--- src/rtl/vend_change_dispenser_pkg.sv ---
// Shared definitions for the change dispenser: coin select codes, the
// denomination value table and the controller state encodings.
package vend_change_dispenser_pkg;

  localparam int NUM_DENOM = 6;

  // Coin select codes, largest denomination first
  localparam logic [2:0] SEL_500 = 3'd0;
  localparam logic [2:0] SEL_100 = 3'd1;
  localparam logic [2:0] SEL_25  = 3'd2;
  localparam logic [2:0] SEL_10  = 3'd3;
  localparam logic [2:0] SEL_5   = 3'd4;
  localparam logic [2:0] SEL_1   = 3'd5;

  // Controller states
  localparam logic [1:0] S_IDLE   = 2'd0;
  localparam logic [1:0] S_SELECT = 2'd1;
  localparam logic [1:0] S_EJECT  = 2'd2;
  localparam logic [1:0] S_DONE   = 2'd3;

  // Value in cents of a coin select code; unused codes are worth nothing
  function automatic logic [15:0] denom_value(input logic [2:0] code);
    case (code)
      SEL_500: denom_value = 16'd500;
      SEL_100: denom_value = 16'd100;
      SEL_25:  denom_value = 16'd25;
      SEL_10:  denom_value = 16'd10;
      SEL_5:   denom_value = 16'd5;
      SEL_1:   denom_value = 16'd1;
      default: denom_value = 16'd0;
    endcase
  endfunction

endpackage

--- src/rtl/vend_change_dispenser_if.sv ---
// Controller/hopper-facing signal bundle of the change dispenser.
// The slave modport is the dispenser side; the master modport drives it.
interface vend_change_dispenser_if #(
  parameter int AMT_W = 16
);
  import vend_change_dispenser_pkg::*;

  logic                 I_START;
  logic [AMT_W-1:0]     I_AMOUNT;
  logic                 O_BUSY;
  logic                 O_COIN_VALID;
  logic [2:0]           O_COIN_SEL;
  logic                 I_COIN_ACK;
  logic                 O_DONE;
  logic [AMT_W-1:0]     O_SHORT;
  logic                 I_REFILL;
  logic [NUM_DENOM-1:0] O_LOW;

  modport slave (
    input  I_START, I_AMOUNT, I_COIN_ACK, I_REFILL,
    output O_BUSY, O_COIN_VALID, O_COIN_SEL, O_DONE, O_SHORT, O_LOW
  );

  modport master (
    output I_START, I_AMOUNT, I_COIN_ACK, I_REFILL,
    input  O_BUSY, O_COIN_VALID, O_COIN_SEL, O_DONE, O_SHORT, O_LOW
  );

endinterface

--- src/rtl/vend_change_dispenser_inventory.sv ---
// Per-denomination coin counters for the inventory build
// (VEND_CHANGE_INVENTORY_EN). Counts reload on reset and on refill and
// decrement by one for every coin the hopper acknowledges.
module vend_coin_inventory
  import vend_change_dispenser_pkg::*;
#(
  parameter int CNT_W      = 8,
  parameter int INIT_COUNT = 50,
  parameter int LOW_THRESH = 4
) (
  input  logic                 clk,
  input  logic                 rst,
  input  logic                 dec,
  input  logic [2:0]           dec_sel,
  input  logic                 refill,
  output logic [NUM_DENOM-1:0] available,
  output logic [NUM_DENOM-1:0] low
);

  localparam logic [CNT_W-1:0] INIT_C = CNT_W'(INIT_COUNT);
  localparam logic [CNT_W-1:0] LOW_C  = CNT_W'(LOW_THRESH);

  logic [CNT_W-1:0] cnt [NUM_DENOM];

  // Reload on reset/refill, otherwise count down the acknowledged coin
  always_ff @(posedge clk) begin
    if (rst || refill) begin
      for (int i = 0; i < NUM_DENOM; i++) cnt[i] <= INIT_C;
    end else if (dec) begin
      for (int i = 0; i < NUM_DENOM; i++)
        if (dec_sel == 3'(i) && cnt[i] != '0) cnt[i] <= cnt[i] - 1'b1;
    end
  end

  // Availability and low-stock flags straight from the counts
  always_comb begin
    available = '0;
    low       = '0;
    for (int i = 0; i < NUM_DENOM; i++) begin
      available[i] = (cnt[i] != '0);
      low[i]       = (cnt[i] <= LOW_C);
    end
  end

endmodule

--- src/rtl/vend_change_dispenser.sv ---
// Change dispenser: turns a change amount in cents into greedy,
// largest-coin-first eject requests, one coin per hopper handshake, then
// pulses O_DONE with any undeliverable remainder on O_SHORT.
// Optional feature macro: VEND_CHANGE_INVENTORY_EN (finite coin stock,
// refill and low-stock flags). Without it supply is unlimited.
module vend_change_dispenser
  import vend_change_dispenser_pkg::*;
#(
  parameter int AMT_W      = 16,
  parameter int CNT_W      = 8,
  parameter int INIT_COUNT = 50,
  parameter int LOW_THRESH = 4
) (
  input  logic                   I_CLK,
  input  logic                   I_RESET,
  vend_change_dispenser_if.slave bus
);

  logic [1:0]           state;
  logic [AMT_W-1:0]     remaining;
  logic [AMT_W-1:0]     short_q;
  logic [2:0]           coin_sel;
  logic                 coin_valid;
  logic                 busy;
  logic                 done;
  logic [NUM_DENOM-1:0] avail;
  logic [NUM_DENOM-1:0] low;
  logic                 found;
  logic [2:0]           pick_sel;
  logic [AMT_W-1:0]     coin_val;

  assign coin_val = AMT_W'(denom_value(coin_sel));

`ifdef VEND_CHANGE_INVENTORY_EN
  logic coin_taken;
  logic refill_ok;

  assign coin_taken = (state == S_EJECT) && bus.I_COIN_ACK;
  // Refill only between transactions so counts never jump mid-dispense
  assign refill_ok  = bus.I_REFILL && (state == S_IDLE);

  vend_coin_inventory #(
    .CNT_W      (CNT_W),
    .INIT_COUNT (INIT_COUNT),
    .LOW_THRESH (LOW_THRESH)
  ) u_inventory (
    .clk       (I_CLK),
    .rst       (I_RESET),
    .dec       (coin_taken),
    .dec_sel   (coin_sel),
    .refill    (refill_ok),
    .available (avail),
    .low       (low)
  );
`else
  // Unlimited supply: every coin always available, nothing ever low
  localparam int unused_cfg = CNT_W + INIT_COUNT + LOW_THRESH;
  logic unused_refill;

  assign unused_refill = bus.I_REFILL;
  assign avail         = '1;
  assign low           = '0;
`endif

  // Largest available denomination that still fits in the remainder
  always_comb begin
    found    = 1'b0;
    pick_sel = 3'd0;
    for (int i = NUM_DENOM - 1; i >= 0; i--) begin
      if (avail[i] && (AMT_W'(denom_value(3'(i))) <= remaining)) begin
        found    = 1'b1;
        pick_sel = 3'(i);
      end
    end
  end

  // Transaction sequencer: select a coin, hold it until acked, repeat
  always_ff @(posedge I_CLK) begin
    if (I_RESET) begin
      state      <= S_IDLE;
      remaining  <= '0;
      short_q    <= '0;
      coin_sel   <= 3'd0;
      coin_valid <= 1'b0;
      busy       <= 1'b0;
      done       <= 1'b0;
    end else begin
      case (state)
        S_IDLE: begin
          done <= 1'b0;
          if (bus.I_START) begin
            remaining <= bus.I_AMOUNT;
            short_q   <= '0;
            busy      <= 1'b1;
            state     <= S_SELECT;
          end
        end
        S_SELECT: begin
          if (remaining == '0) begin
            short_q <= '0;
            done    <= 1'b1;
            state   <= S_DONE;
          end else if (found) begin
            coin_sel   <= pick_sel;
            coin_valid <= 1'b1;
            state      <= S_EJECT;
          end else begin
            short_q <= remaining;
            done    <= 1'b1;
            state   <= S_DONE;
          end
        end
        S_EJECT: begin
          // Selected value never exceeds remaining, so no underflow here
          if (bus.I_COIN_ACK) begin
            remaining  <= remaining - coin_val;
            coin_valid <= 1'b0;
            state      <= S_SELECT;
          end
        end
        S_DONE: begin
          done  <= 1'b0;
          busy  <= 1'b0;
          state <= S_IDLE;
        end
        default: state <= S_IDLE;
      endcase
    end
  end

  assign bus.O_BUSY       = busy;
  assign bus.O_COIN_VALID = coin_valid;
  assign bus.O_COIN_SEL   = coin_sel;
  assign bus.O_DONE       = done;
  assign bus.O_SHORT      = short_q;
  assign bus.O_LOW        = low;

endmodule

--- src/flat_wrapper.sv ---
// flat-port wrapper written by rule: the top's interface ports become plain ports
module vend_change_dispenser_flat import vend_change_dispenser_pkg::*;
#(
  parameter int AMT_W      = 16,
  parameter int CNT_W      = 8,
  parameter int INIT_COUNT = 50,
  parameter int LOW_THRESH = 4
)
  (I_CLK, I_RESET, bus_I_START, bus_I_AMOUNT, bus_I_COIN_ACK, bus_I_REFILL, bus_O_BUSY, bus_O_COIN_VALID, bus_O_COIN_SEL, bus_O_DONE, bus_O_SHORT, bus_O_LOW);
  vend_change_dispenser_if #(.AMT_W(AMT_W)) bus_i ();
  input  logic I_CLK;
  input  logic I_RESET;
  input wire logic [$bits(bus_i.I_START)-1:0] bus_I_START;
  input wire logic [$bits(bus_i.I_AMOUNT)-1:0] bus_I_AMOUNT;
  input wire logic [$bits(bus_i.I_COIN_ACK)-1:0] bus_I_COIN_ACK;
  input wire logic [$bits(bus_i.I_REFILL)-1:0] bus_I_REFILL;
  output wire logic [$bits(bus_i.O_BUSY)-1:0] bus_O_BUSY;
  output wire logic [$bits(bus_i.O_COIN_VALID)-1:0] bus_O_COIN_VALID;
  output wire logic [$bits(bus_i.O_COIN_SEL)-1:0] bus_O_COIN_SEL;
  output wire logic [$bits(bus_i.O_DONE)-1:0] bus_O_DONE;
  output wire logic [$bits(bus_i.O_SHORT)-1:0] bus_O_SHORT;
  output wire logic [$bits(bus_i.O_LOW)-1:0] bus_O_LOW;
  assign bus_i.I_START = bus_I_START;
  assign bus_i.I_AMOUNT = bus_I_AMOUNT;
  assign bus_i.I_COIN_ACK = bus_I_COIN_ACK;
  assign bus_i.I_REFILL = bus_I_REFILL;
  assign bus_O_BUSY = bus_i.O_BUSY;
  assign bus_O_COIN_VALID = bus_i.O_COIN_VALID;
  assign bus_O_COIN_SEL = bus_i.O_COIN_SEL;
  assign bus_O_DONE = bus_i.O_DONE;
  assign bus_O_SHORT = bus_i.O_SHORT;
  assign bus_O_LOW = bus_i.O_LOW;
  vend_change_dispenser #(.AMT_W(AMT_W), .CNT_W(CNT_W), .INIT_COUNT(INIT_COUNT), .LOW_THRESH(LOW_THRESH)) u_core (.I_CLK(I_CLK), .I_RESET(I_RESET), .bus(bus_i));
endmodule
--- config.mk ---
export PLATFORM = asap7
export DESIGN_NAME = vend_change_dispenser_flat
export DESIGN_NICKNAME = d
export VERILOG_FILES = /design/src/rtl/vend_change_dispenser_pkg.sv /design/src/rtl/vend_change_dispenser_if.sv /design/src/rtl/vend_change_dispenser_inventory.sv /design/src/rtl/vend_change_dispenser.sv /design/src/flat_wrapper.sv
export SDC_FILE = /design/constraint.sdc
export NUM_CORES = 1
export LEC_CHECK = 0
export BUFFER_PORTS_ARGS = -buffer_cell BUFx2_ASAP7_75t_R
export CAP_MARGIN = 25
export CELL_PAD_IN_SITES_DETAIL_PLACEMENT = 0
export CELL_PAD_IN_SITES_GLOBAL_PLACEMENT = 1
export CORE_ASPECT_RATIO = 1.25
export CORE_MARGIN = 1
export CORE_UTILIZATION = 45
export CORNER = BC
export DETAILED_ROUTE_END_ITERATION = 8
export GPL_ROUTABILITY_DRIVEN = 1
export PLACE_DENSITY_LB_ADDON = 0.1
export SKIP_LAST_GASP = 1
export SYNTH_ARGS = -nofsm -noshare
export SYNTH_HDL_FRONTEND = slang
export SYNTH_SLANG_ARGS = --single-unit
--- constraint.sdc ---
# times in ps, capacitances in fF
create_clock -name I_CLK -period 320 [get_ports I_CLK]
set_input_delay 96 -clock I_CLK [delete_from_list [all_inputs] [get_ports I_CLK]]
set_output_delay 96 -clock I_CLK [all_outputs]
set_load 0.5 [all_outputs]
==> run summary, run 1 <==
GRT Total Usage = 7.86%
H-tree Lvls = 2
Post-layout util = 52.1%
Finish-stage setup viols = 0
DR vias = 3025
Worst vdd ir = 0.00327 V
Fin worst setup slack = 9.63 ps
Worst Hold Depth = 1
Critical R2R Launch = u_core.bus.O_COIN_SEL[2]
Clock Latency Late Sink = 41 ps
Root buf cell = BUFx2
Clk buf depth = 2
Post-cts resize count = 0
Worst R2R Path Depth = 12
Layout Nets = 393
Final WL = 841 um
M2 Use GR = 18.1%
Worst setup EP type = flip-flop
Post-Syn Area = 40.2 sq um
Hold Crit Class = reg2reg
Asr flop ratio synth = 0%
Synth cell types = 38
DR WL/cell = 1.88 um
FP Rows = 38
Max-cap viol count = 0
Fin crit share = 97.0%
Post-CTS Setup Repair Bufs = 0
Core ar. = 86.4 sq um
M3 Use GR = 15.7%
Iteration-0 DRC Markers = 81
Worst Hold Launch = u_core.bus.O_SHORT[6]
Crit path launch type = flip-flop
Number of port buffers = 41
CTS Hold Bufs = 0
Reg-to-reg endpoint = u_core.remaining[10]
Number of global-route vias before repair = 2751
Gr ovfl total = 0
M4 Track Usage GR = 2.08%
Status = finished clean
Fin Clk Skew = 3.95 ps
CTS clk-pin slew, worst paths = 30 ps
Die H = 12.6 um
Worst slack, placed = 7.37 ps
Pwr/cell area = 13400 mW/mm^2
Num CTS Buffers = 5
Worst Path Required = 361 ps
FMAX = 3220 MHz
Final Max Tran Viols = 0
Hold Path End = u_core.bus.O_SHORT[6]
Warnings, synthesis = 1
Antenna diodes = 0
Final Instance Count excl. Fillers = 448
Leak = 28.9 nW
DIE WIDTH = 10.5 um
Die area = 131 sq um
GPL Wtd Cong = 0.511
# DRC = 0
Post-route minimum period = 310 ps
Syn Area/Cell = 0.119 sq um
Ports = 49
RSZ-0062 raised after global routing = no
Vias per std cell = 6.75
First-pass GRT wire length = 1340 um
Pin count of the biggest net entering global routing = 26
Setup TNS Final = 0 ps
Sequential element share of the synthesized area = 29.0%
Synth Flop Type = DFFHQNx1
TritonCTS clock tree = built
Clock sinks = 40
Busiest grt layer = M2
Placed insts = 440
Synthesized flop and latch total = 40
Worst slew margin = 54.3%
Worst-Margin Slew = 146 ps
Syn Inst Count = 337
R2R setup slack = 10 ps
Layout cell share with drive strength beyond 1 = 39.2%
Initial core utilization = 46.6%
First-pass DRT Iterations = 3
Final ANT Viol Nets = 0
Area Overhead vs Synth = 11.8%
CP Class = reg2reg
Hold Vio Cnt, Final = 0
WP data arrival = 351 ps
CP Max Fanout = 4
DPL Wire Length = 594 um
==> routing by layer <==
metal  vias to the layer above  wire length (um)  share of wire [%]
M7                           -                 0                  0
M2                        1619               340                 40
M1                        1217                 -                  -
M3                         158               408                 49
M5                           0                23                2.7
M4                          31                68                8.1
M6                           0                 0                  0
==> worst max-delay path by stage <==
stage,startpoint,to,slack [ps],depth (start not counted)
floorplan,u_core.bus.O_COIN_SEL[2],u_core.remaining[10],13,13
global placement,u_core.bus.O_COIN_SEL[2],u_core.remaining[10],10,12
detailed placement,u_core.bus.O_COIN_SEL[2],u_core.remaining[10],7,12
CTS,u_core.bus.O_COIN_SEL[2],u_core.remaining[10],10,12
global route,u_core.bus.O_COIN_SEL[2],u_core.remaining[12],0.8,12
finish,u_core.bus.O_COIN_SEL[2],u_core.remaining[10],10,12
==> synthesized netlist by cell type (4+ instances only) <==
cell      number  area share, %
OA211x2       19            5.5
OAI21x1        4            1.2
AOI211x1       5            2.2
XNOR2x2       12            4.8
NOR2x1        27            5.9
INVx1         33            3.6
OR3x1         15            3.3
AND5x1         4            1.2
AO21x1        25            5.4
NAND2x1       20            4.3
OR2x2          7            1.5
OA21x2        18            4.6
AND4x1        11            2.8
AND3x1        18            3.9
OR4x1          4            1.0
AND2x2        17            3.7
BUFx2         25            4.5
DFFHQNx1      40             29
==> logic make-up after synthesis <==
logic type / synth area share [%]
flops: 29.0
simple gates: 29.4
other cells: 0.109
xor+xnor: 5.58
compound gates: 24.7
fa+ha+maj: 0.507
buf+inv: 10.7
==> registers in the layout, indices dropped and copies added, names as in the netlist <==
| name | flops |
|---|---|
| u_core.bus.O_BUSY | 1 |
| u_core.state | 2 |
| u_core.bus.O_COIN_VALID | 1 |
| u_core.bus.O_DONE | 1 |
| u_core.remaining | 16 |
| u_core.bus.O_COIN_SEL | 3 |
| u_core.bus.O_SHORT | 16 |
==> power breakdown <==
| part | total (mW) | switching (mW) | internal [mW] |
|---|---|---|---|
| registers | 0.222 | 0.0168 | 0.206 |
| logic | 0.243 | 0.116 | 0.127 |
| clock network | 0.137 | 0.0700 | 0.0666 |
| total | 0.602 | 0.203 | 0.399 |
==> cell usage in the layout, fill, tap and decap left out, types with 15 or more instances in the layout <==
cell type / netlist / routed
BUFx2: 25 / 46
DFFHQNx1: 40 / 40
INVx1: 33 / 33
NOR2x1: 27 / 27
AO21x1: 25 / 25
NAND2x1: 20 / 20
OA211x2: 19 / 19
OA21x2: 18 / 18
AND3x1: 18 / 18
AND2x2: 17 / 17
OR3x1: 15 / 15
==> stage by stage <==
step	total power, mW	hold slack [ps]	area [sq um]
after floorplan	0.450	35.9	40.5
after CTS	0.603	38.7	45.0
after detailed placement	0.472	37.0	44.1
final	0.602	38.3	45.0
after global placement	0.471	37.0	44.1
after global routing	0.621	39.7	45.0
==> critical path, cell delays in order (launching register included) <==
cell	delay [ps]
DFFHQNx1	44
AND2x2	21
AND2x2	15
AO21x1	20
NAND2x1	13
FAx1	27
AND2x2	25
AO221x2	26
AO221x1	26
OA21x2	23
OA211x2	25
AND5x1	20
OR4x1	24
==> layout make-up <==
class	count	area (sq um)
Fill cell	514	41.4
Multi-Input combinational cell	229	24.2
Sequential cell	40	11.7
Timing Repair Buffer	53	4.10
Tap cell	76	2.22
Inverter	36	1.62
Clock buffer	7	0.831
Tie cell	6	0.262
Clock inverter	1	0.102
Note: power is estimated with default switching activity, not from simulation.
==> run 2, diff against run 1 <==
Settings changed: CTS_CLUSTER_SIZE set to 10, SYNTH_HIERARCHICAL set to 1, SYNTH_MINIMUM_KEEP_SIZE set to 0.
==> run 2 against run 1 <==
Synthesized cell count rose by 8.0%. Sequential power rose by 4%. Setup slack improved by 10 ps. Register-to-register slack improved by 10 ps. Cell count rose by 6.3%. Via count rose by 6.5%. Power rose by 5.3%. Clock power rose by 15%. Sequential share of layout area fell by 1.7 points. Combinational power barely moved. First-iteration DRC count fell by 14%. Non-clock buffer count fell by 2. Critical path type unchanged. Largest power group unchanged.
==> run summary, run 2 <==
Status = finished clean
Layout cell share with drive strength beyond 1 = 38.9% (-0.36 points)
TritonCTS clock tree = built
Final Instance Count excl. Fillers = 476 (+6.3%)
CP dominant cell by count = AO21x1
Reg-to-reg endpoint = u_core/remaining[10]
FMAX = 3330 MHz (+3.3%)
Fillers = 531 (+3.3%)
Worst-Margin Slew = 138 ps (-7.97 ps)
RSZ-0062 raised after global routing = no
Critical R2R Launch = u_core/bus.O_COIN_SEL[1]
Area Overhead vs Synth = 11.1%
CP Class = reg2reg
Post-Syn Area = 43.4 sq um (+7.8%)
Worst vdd ir = 0.00394 V (+21%)
Pwr/cell area = 13200 mW/mm^2 (-1.7%)
Worst Path Required = 356 ps (-4 ps)
First-pass GRT wire length = 1400 um (+4.5%)
Critical Path Sink = u_core/remaining[10]
Setup TNS Final = 0 ps (unchanged)
Gr ovfl total = 0 (unchanged)
Num CTS Buffers = 5 (unchanged)
Post-route minimum period = 300 ps (-10.0 ps)
WP data arrival = 337 ps (-14 ps)
Fin crit share = 93.9% (-3.1 points)
Synth top area cells = DFFHQNx1 (27%), AO21x1 (5.8%), AND3x1 (4.8%), OA21x2 (4.7%), XNOR2x2 (4.4%)
Hold Vio Cnt, Final = 0 (unchanged)
Antenna diodes = 0 (unchanged)
H-tree Lvls = 2 (unchanged)
Pin count of the biggest net entering global routing = 23 (-12%)
Max-cap viol count = 0 (unchanged)
CTS Hold Bufs = 0 (unchanged)
Post-cts resize count = 0 (unchanged)
Worst slack, placed = 18.2 ps (+10.8 ps)
FP Rows = 40 (+5.3%)
Critical path's top delay family = compound AO/OA/AOI/OAI gates
Core ar. = 94.5 sq um (+9.3%)
Worst Hold Launch = u_core/bus.O_SHORT[4]
Layout Nets = 417 (+6.1%)
Levels on crit path = 12 (unchanged)
Worst slew margin = 56.8% (+2.5 points)
Number of port buffers = 41 (unchanged)
Iteration-0 DRC Markers = 70 (-14%)
Overall Power = 0.634 mW (+5.3%)
Worst setup EP type = flip-flop
Warnings, synthesis = 33 (+32)
Asr flop ratio synth = 0% (unchanged)
Buf+Inv Stages, Crit Path = 1 (+1)
Final WL = 868 um (+3.2%)
DR WL/cell = 1.82 um (-2.9%)
R2R setup slack = 20 ps (+10 ps)
Die H = 13.0 um (+3.2%)
Top-area cell type share of the netlist area = 26.9% (-2.1 points)
Slowest stage cell on the critical path = DFFHQNx1
CP Max Fanout = 6 (+2)
Worst R2R Path Depth = 12 (unchanged)
CP Cell Sequence = INVx1 -> AND3x1 -> AO21x1 -> NAND2x1 -> FAx1 -> AND2x2 -> AO221x1 -> AOI22x1 -> OAI21x1 -> AO21x1 -> AND5x1 -> OA31x2
First-pass DRT Iterations = 4 (+1)
Ports = 49 (unchanged)
Fin Clk Skew = 2.85 ps (-1.11 ps)
Clock sinks = 40 (unchanged)
GRT Total Usage = 7.85% (about the same)
Synthesized flop and latch total = 40 (unchanged)
Largest stage delay on the critical path = 46 ps (+2 ps)
DIE WIDTH = 10.8 um (+3.1%)
Syn Inst Count = 364 (+8.0%)
Synth area leader = DFFHQNx1
CTS clk-pin slew, worst paths = 21 ps (-9 ps)
Post-CTS Setup Repair Bufs = 0 (unchanged)
Commonest non-fill, non-tap cells in the layout = INVx1 (42), BUFx2 (41), DFFHQNx1 (40), AO21x1 (29), AND3x1 (24)
Worst Setup SP = u_core/bus.O_COIN_SEL[1]
Sequential element share of the synthesized area = 26.9% (-2.1 points)
Leak = 30.6 nW (+6.1%)
Clk buf depth = 2 (unchanged)
Commonest non-fill, non-tap cell in the layout = INVx1
DPL Wire Length = 658 um (+11%)
Crit path launch type = flip-flop
Final ANT Viol Nets = 0 (unchanged)
Final Max Tran Viols = 0 (unchanged)
Number of global-route vias before repair = 3046 (+11%)
Synth Flop Type = DFFHQNx1
Synth cell types = 42 (+11%)
GPL Wtd Cong = 0.532 (+4.1%)
Placed insts = 468 (+6.4%)
Finish-stage setup viols = 0 (unchanged)
Initial core utilization = 45.9% (-0.63 points)
Hold Crit Class = reg2reg
Root buf cell = BUFx4
Clock Latency Late Sink = 44 ps (+2 ps)
# DRC = 0 (unchanged)
DR vias = 3221 (+6.5%)
Fin worst setup slack = 19.6 ps (+10.0 ps)
Syn Area/Cell = 0.119 sq um (-0.17%)
Die area = 140 sq um (+6.4%)
Most common cell in the netlist = INVx1
Post-synth top cells = INVx1 (42), DFFHQNx1 (40), AO21x1 (29), AND3x1 (24), BUFx2 (23)
Vias per std cell = 6.77 (+0.22%)
## run 2: changes by cell type in the layout (fill, tap and decap cells not counted), moves of 4 or more
cell,change
NOR2x1,-8
BUFx2,-5
INVx1,+9
AOI21x1,+5
AOI211x1,+4
AND4x1,-4
AND3x1,+6
NOR2x2,+10
BUFx4,+5
AO21x1,+4
## run 2: cell families (layout without fill, tap and decap cells)
family / Yosys count / after routing / synth area share [%]
simple gates: 134 / 134 / 30.0
other cells: 1 / 6 / 0.101
buf+inv: 74 / 101 / 10.7
xor+xnor: 15 / 15 / 5.54
flops: 40 / 40 / 26.9
fa+ha+maj: 1 / 1 / 0.470
compound gates: 99 / 99 / 26.3
## run 2: layout make-up
| class | instances | area, sq um | share of cell area, % |
|---|---|---|---|
| well taps | 80 | 2.33 | 4.84 |
| multi-input cells | 249 | 27.0 | 56.1 |
| flip-flops and latches | 40 | 11.7 | 24.2 |
| tie cells | 6 | 0.262 | 0.545 |
| clock buffers | 6 | 0.948 | 1.97 |
| inverters | 42 | 1.84 | 3.81 |
| clock inverters | 2 | 0.190 | 0.393 |
| repair buffers | 51 | 3.92 | 8.14 |
## run 2: routing by layer
metal | routed length [um] | up-vias | global-route usage [%]
M6 | 0 | 0 | 0
M1 | - | 1303 | -
M7 | 0 | - | 0
M2 | 340 | 1723 | 17.2
M3 | 437 | 162 | 16.6
M5 | 27 | 0 | 2.31
M4 | 62 | 33 | 2.02
## run 2: worst min-delay path by stage
stage,depth (start not counted),end
finish,1,u_core/bus.O_SHORT[4]
global route,1,u_core/bus.O_SHORT[2]
CTS,1,u_core/bus.O_SHORT[1]
detailed placement,1,u_core/bus.O_SHORT[1]
global placement,1,u_core/bus.O_SHORT[5]
floorplan,1,u_core/bus.O_SHORT[0]
## run 2: report_power, final
group	leakage, nW	total (mW)	switching, mW	internal [mW]
registers	6.53	0.230	0.0243	0.206
logic	23.1	0.246	0.118	0.128
clock network	0.984	0.158	0.0743	0.0837
total	30.6	0.634	0.216	0.417
## run 2: through the flow
| step | hold WS, ps | area [sq um] | utilization (%) |
|---|---|---|---|
| finish | 37.1 | 48.2 | 51.0 |
| global placement | 37.0 | 47.0 | 49.8 |
| global route | 38.1 | 48.2 | 51.0 |
| CTS | 37.5 | 48.2 | 51.0 |
| floorplan | 35.7 | 43.6 | - |
| detailed placement | 37.0 | 47.0 | 49.8 |
==> run 3, diff against run 2 <==
Settings changed: CORE_ASPECT_RATIO 1.25 to 1.5.
==> run 3 against run 2 <==
Cell area down 0.51%. Sequential share of layout area up 0.13 points. Non-clock buffer count unchanged. Register-to-register slack better by 9 ps. Largest cell class unchanged. Utilization down 0.17 points. Power down 8.0%. Clock skew down 0.17 ps. Largest power group unchanged. Critical path depth down 1. Critical path type unchanged.
==> run summary, run 3 (same netlist as run 2, synthesis figures left out) <==
DR WL/cell = 1.82 um (-0.31%)
Root buf cell = BUFx4
Core ar. = 94.3 sq um (-0.19%)
DIE WIDTH = 10.0 um (-7.1%)
Slowest stage cell on the critical path = DFFHQNx1
Crit path launch type = flip-flop
Status = finished clean
CTS clk-pin slew, worst paths = 18 ps (-3 ps)
Largest stage delay on the critical path = 48 ps (+2 ps)
Clock sinks = 40 (unchanged)
Fin crit share = 91.0% (-2.9 points)
CP dominant cell by count = AO21x1
RSZ-0062 raised after global routing = no
Pwr/cell area = 12200 mW/mm^2 (-7.5%)
Worst R2R Path Depth = 11 (-1)
Placed insts = 476 (+1.7%)
Finish-stage setup viols = 0 (unchanged)
CP Class = reg2reg
Layout cell share with drive strength beyond 1 = 38.7% (-0.15 points)
DR vias = 3134 (-2.7%)
Post-CTS Setup Repair Bufs = 0 (unchanged)
Max-cap viol count = 0 (unchanged)
Setup TNS Final = 0 ps (unchanged)
Ports = 49 (unchanged)
DPL Wire Length = 681 um (+3.5%)
Num CTS Buffers = 5 (unchanged)
Final WL = 878 um (+1.2%)
Pin count of the biggest net entering global routing = 23 (unchanged)
CP Cell Sequence = INVx1 -> AO21x1 -> NAND2x1 -> FAx1 -> AND2x2 -> AO221x1 -> AOI22x1 -> OAI21x1 -> AO21x1 -> AOI211x1 -> OA31x2
Fin Clk Skew = 2.68 ps (-0.169 ps)
GRT Total Usage = 7.84% (-0.018 points)
First-pass DRT Iterations = 3 (-1)
H-tree Lvls = 2 (unchanged)
R2R setup slack = 29 ps (+9 ps)
CTS Hold Bufs = 0 (unchanged)
Reg-to-reg endpoint = u_core/remaining[10]
Commonest non-fill, non-tap cells in the layout = INVx1 (42), BUFx2 (41), DFFHQNx1 (40), AO21x1 (29), AND3x1 (24)
Worst setup EP type = flip-flop
TritonCTS clock tree = built
FMAX = 3430 MHz (+3.1%)
Post-cts resize count = 0 (unchanged)
Clock Latency Late Sink = 43 ps (about the same)
Die H = 14.0 um (+8.1%)
Post-route minimum period = 291 ps (-9.17 ps)
Worst slew margin = 55.5% (-1.3 points)
Hold Vio Cnt, Final = 0 (unchanged)
Final Max Tran Viols = 0 (unchanged)
M4 Wirelength = 47 um (-24%)
Worst vdd ir = 0.00282 V (-29%)
Worst Hold Depth = 1 (unchanged)
Layout Nets = 417 (unchanged)
Area Overhead vs Synth = 10.5%
Initial core utilization = 46.0% (+0.085 points)
Hold slack = 37.2 ps (+0.102 ps)
Fillers = 543 (+2.3%)
Clk buf depth = 2 (unchanged)
Gr ovfl total = 0 (unchanged)
Number of port buffers = 41 (unchanged)
Hold Path End = u_core/bus.O_SHORT[2]
# DRC = 0 (unchanged)
GPL Wtd Cong = 0.519 (-2.4%)
Hold Crit Class = reg2reg
Final ANT Viol Nets = 0 (unchanged)
CP Max Fanout = 7 (+1)
First-pass GRT wire length = 1400 um (unchanged)
Worst Hold Launch = u_core/bus.O_SHORT[2]
Commonest non-fill, non-tap cell in the layout = INVx1
Worst-Margin Slew = 142 ps (+4.02 ps)
WP data arrival = 326 ps (-11 ps)
Worst Path Required = 355 ps (about the same)
Critical R2R Launch = u_core/bus.O_COIN_SEL[2]
Die area = 140 sq um (+0.41%)
Final Instance Count excl. Fillers = 483 (+1.5%)
Number of global-route vias before repair = 2954 (-3.0%)
Vias per std cell = 6.49 (-4.1%)
Leak = 30.3 nW (-1.1%)
Iteration-0 DRC Markers = 65 (-7.1%)
M2 WL = 318 um (-6.5%)
Routed wl M3 = 486 um (+11%)
FP Rows = 44 (+10%)
Antenna diodes = 0 (unchanged)
==> run 3: per-stage QoR <==
stage | area (sq um) | total power [mW] | setup slack (ps) | util [%]
6_report | 47.9 | 0.583 | 28.8 | 50.8
5_1_grt | 47.9 | 0.602 | 17.6 | 50.8
4_1_cts | 47.9 | 0.586 | 29.8 | 50.8
3_5_place_dp | 47.3 | 0.485 | 26.3 | 50.1
3_3_place_gp | 47.3 | 0.484 | 27.9 | 50.1
2_1_floorplan | 43.6 | 0.463 | 25.0 | -
==> run 3: final cells by class <==
class	instances	area, sq um	share of cell area [%]
multi-input cells	249	27.0	56.4
well taps	88	2.57	5.35
clock inverters	2	0.146	0.304
clock buffers	5	0.510	1.06
repair buffers	51	3.92	8.18
inverters	42	1.84	3.83
tie cells	6	0.262	0.547
flip-flops and latches	40	11.7	24.3
==> run 3: how the worst max path moves through the flow <==
stage                             start              endpoint  slack (ps)  depth (start not counted)
6_report       u_core/bus.O_COIN_SEL[2]  u_core/remaining[10]          29                         11
5_1_grt        u_core/bus.O_COIN_SEL[2]  u_core/remaining[10]          18                         11
4_1_cts        u_core/bus.O_COIN_SEL[2]  u_core/remaining[10]          30                         11
3_5_place_dp   u_core/bus.O_COIN_SEL[2]  u_core/remaining[10]          26                         11
3_3_place_gp   u_core/bus.O_COIN_SEL[2]  u_core/remaining[10]          28                         11
2_1_floorplan  u_core/bus.O_COIN_SEL[2]  u_core/remaining[10]          25                         13
==> run 3: layer usage <==
| metal | vias up | GRT usage (%) | part of all wire, % |
|---|---|---|---|
| M7 | - | 0 | 0 |
| M5 | 0 | 2.22 | 3.0 |
| M4 | 30 | 2.11 | 5.4 |
| M3 | 112 | 17.9 | 55 |
| M2 | 1690 | 15.3 | 36 |
| M6 | 0 | 0 | 0 |
| M1 | 1302 | - | - |
==> run 3: worst max-delay path: cells and delay by family (launching register included) <==
| family | cells | cell delay (ps) |
|---|---|---|
| adder cells (fa/ha/maj) | 1 | 22 |
| AO/OA/AOI/OAI | 7 | 151 |
| buffers and inverters | 1 | 22 |
| flip-flops | 1 | 48 |
| AND/OR/NAND/NOR | 2 | 37 |
==> run 3: power breakdown <==
part,total (mW),switching (mW),internal (mW)
sequential,0.231,0.0249,0.206
combinational,0.247,0.119,0.128
clock,0.105,0.0644,0.0410
total,0.583,0.208,0.375
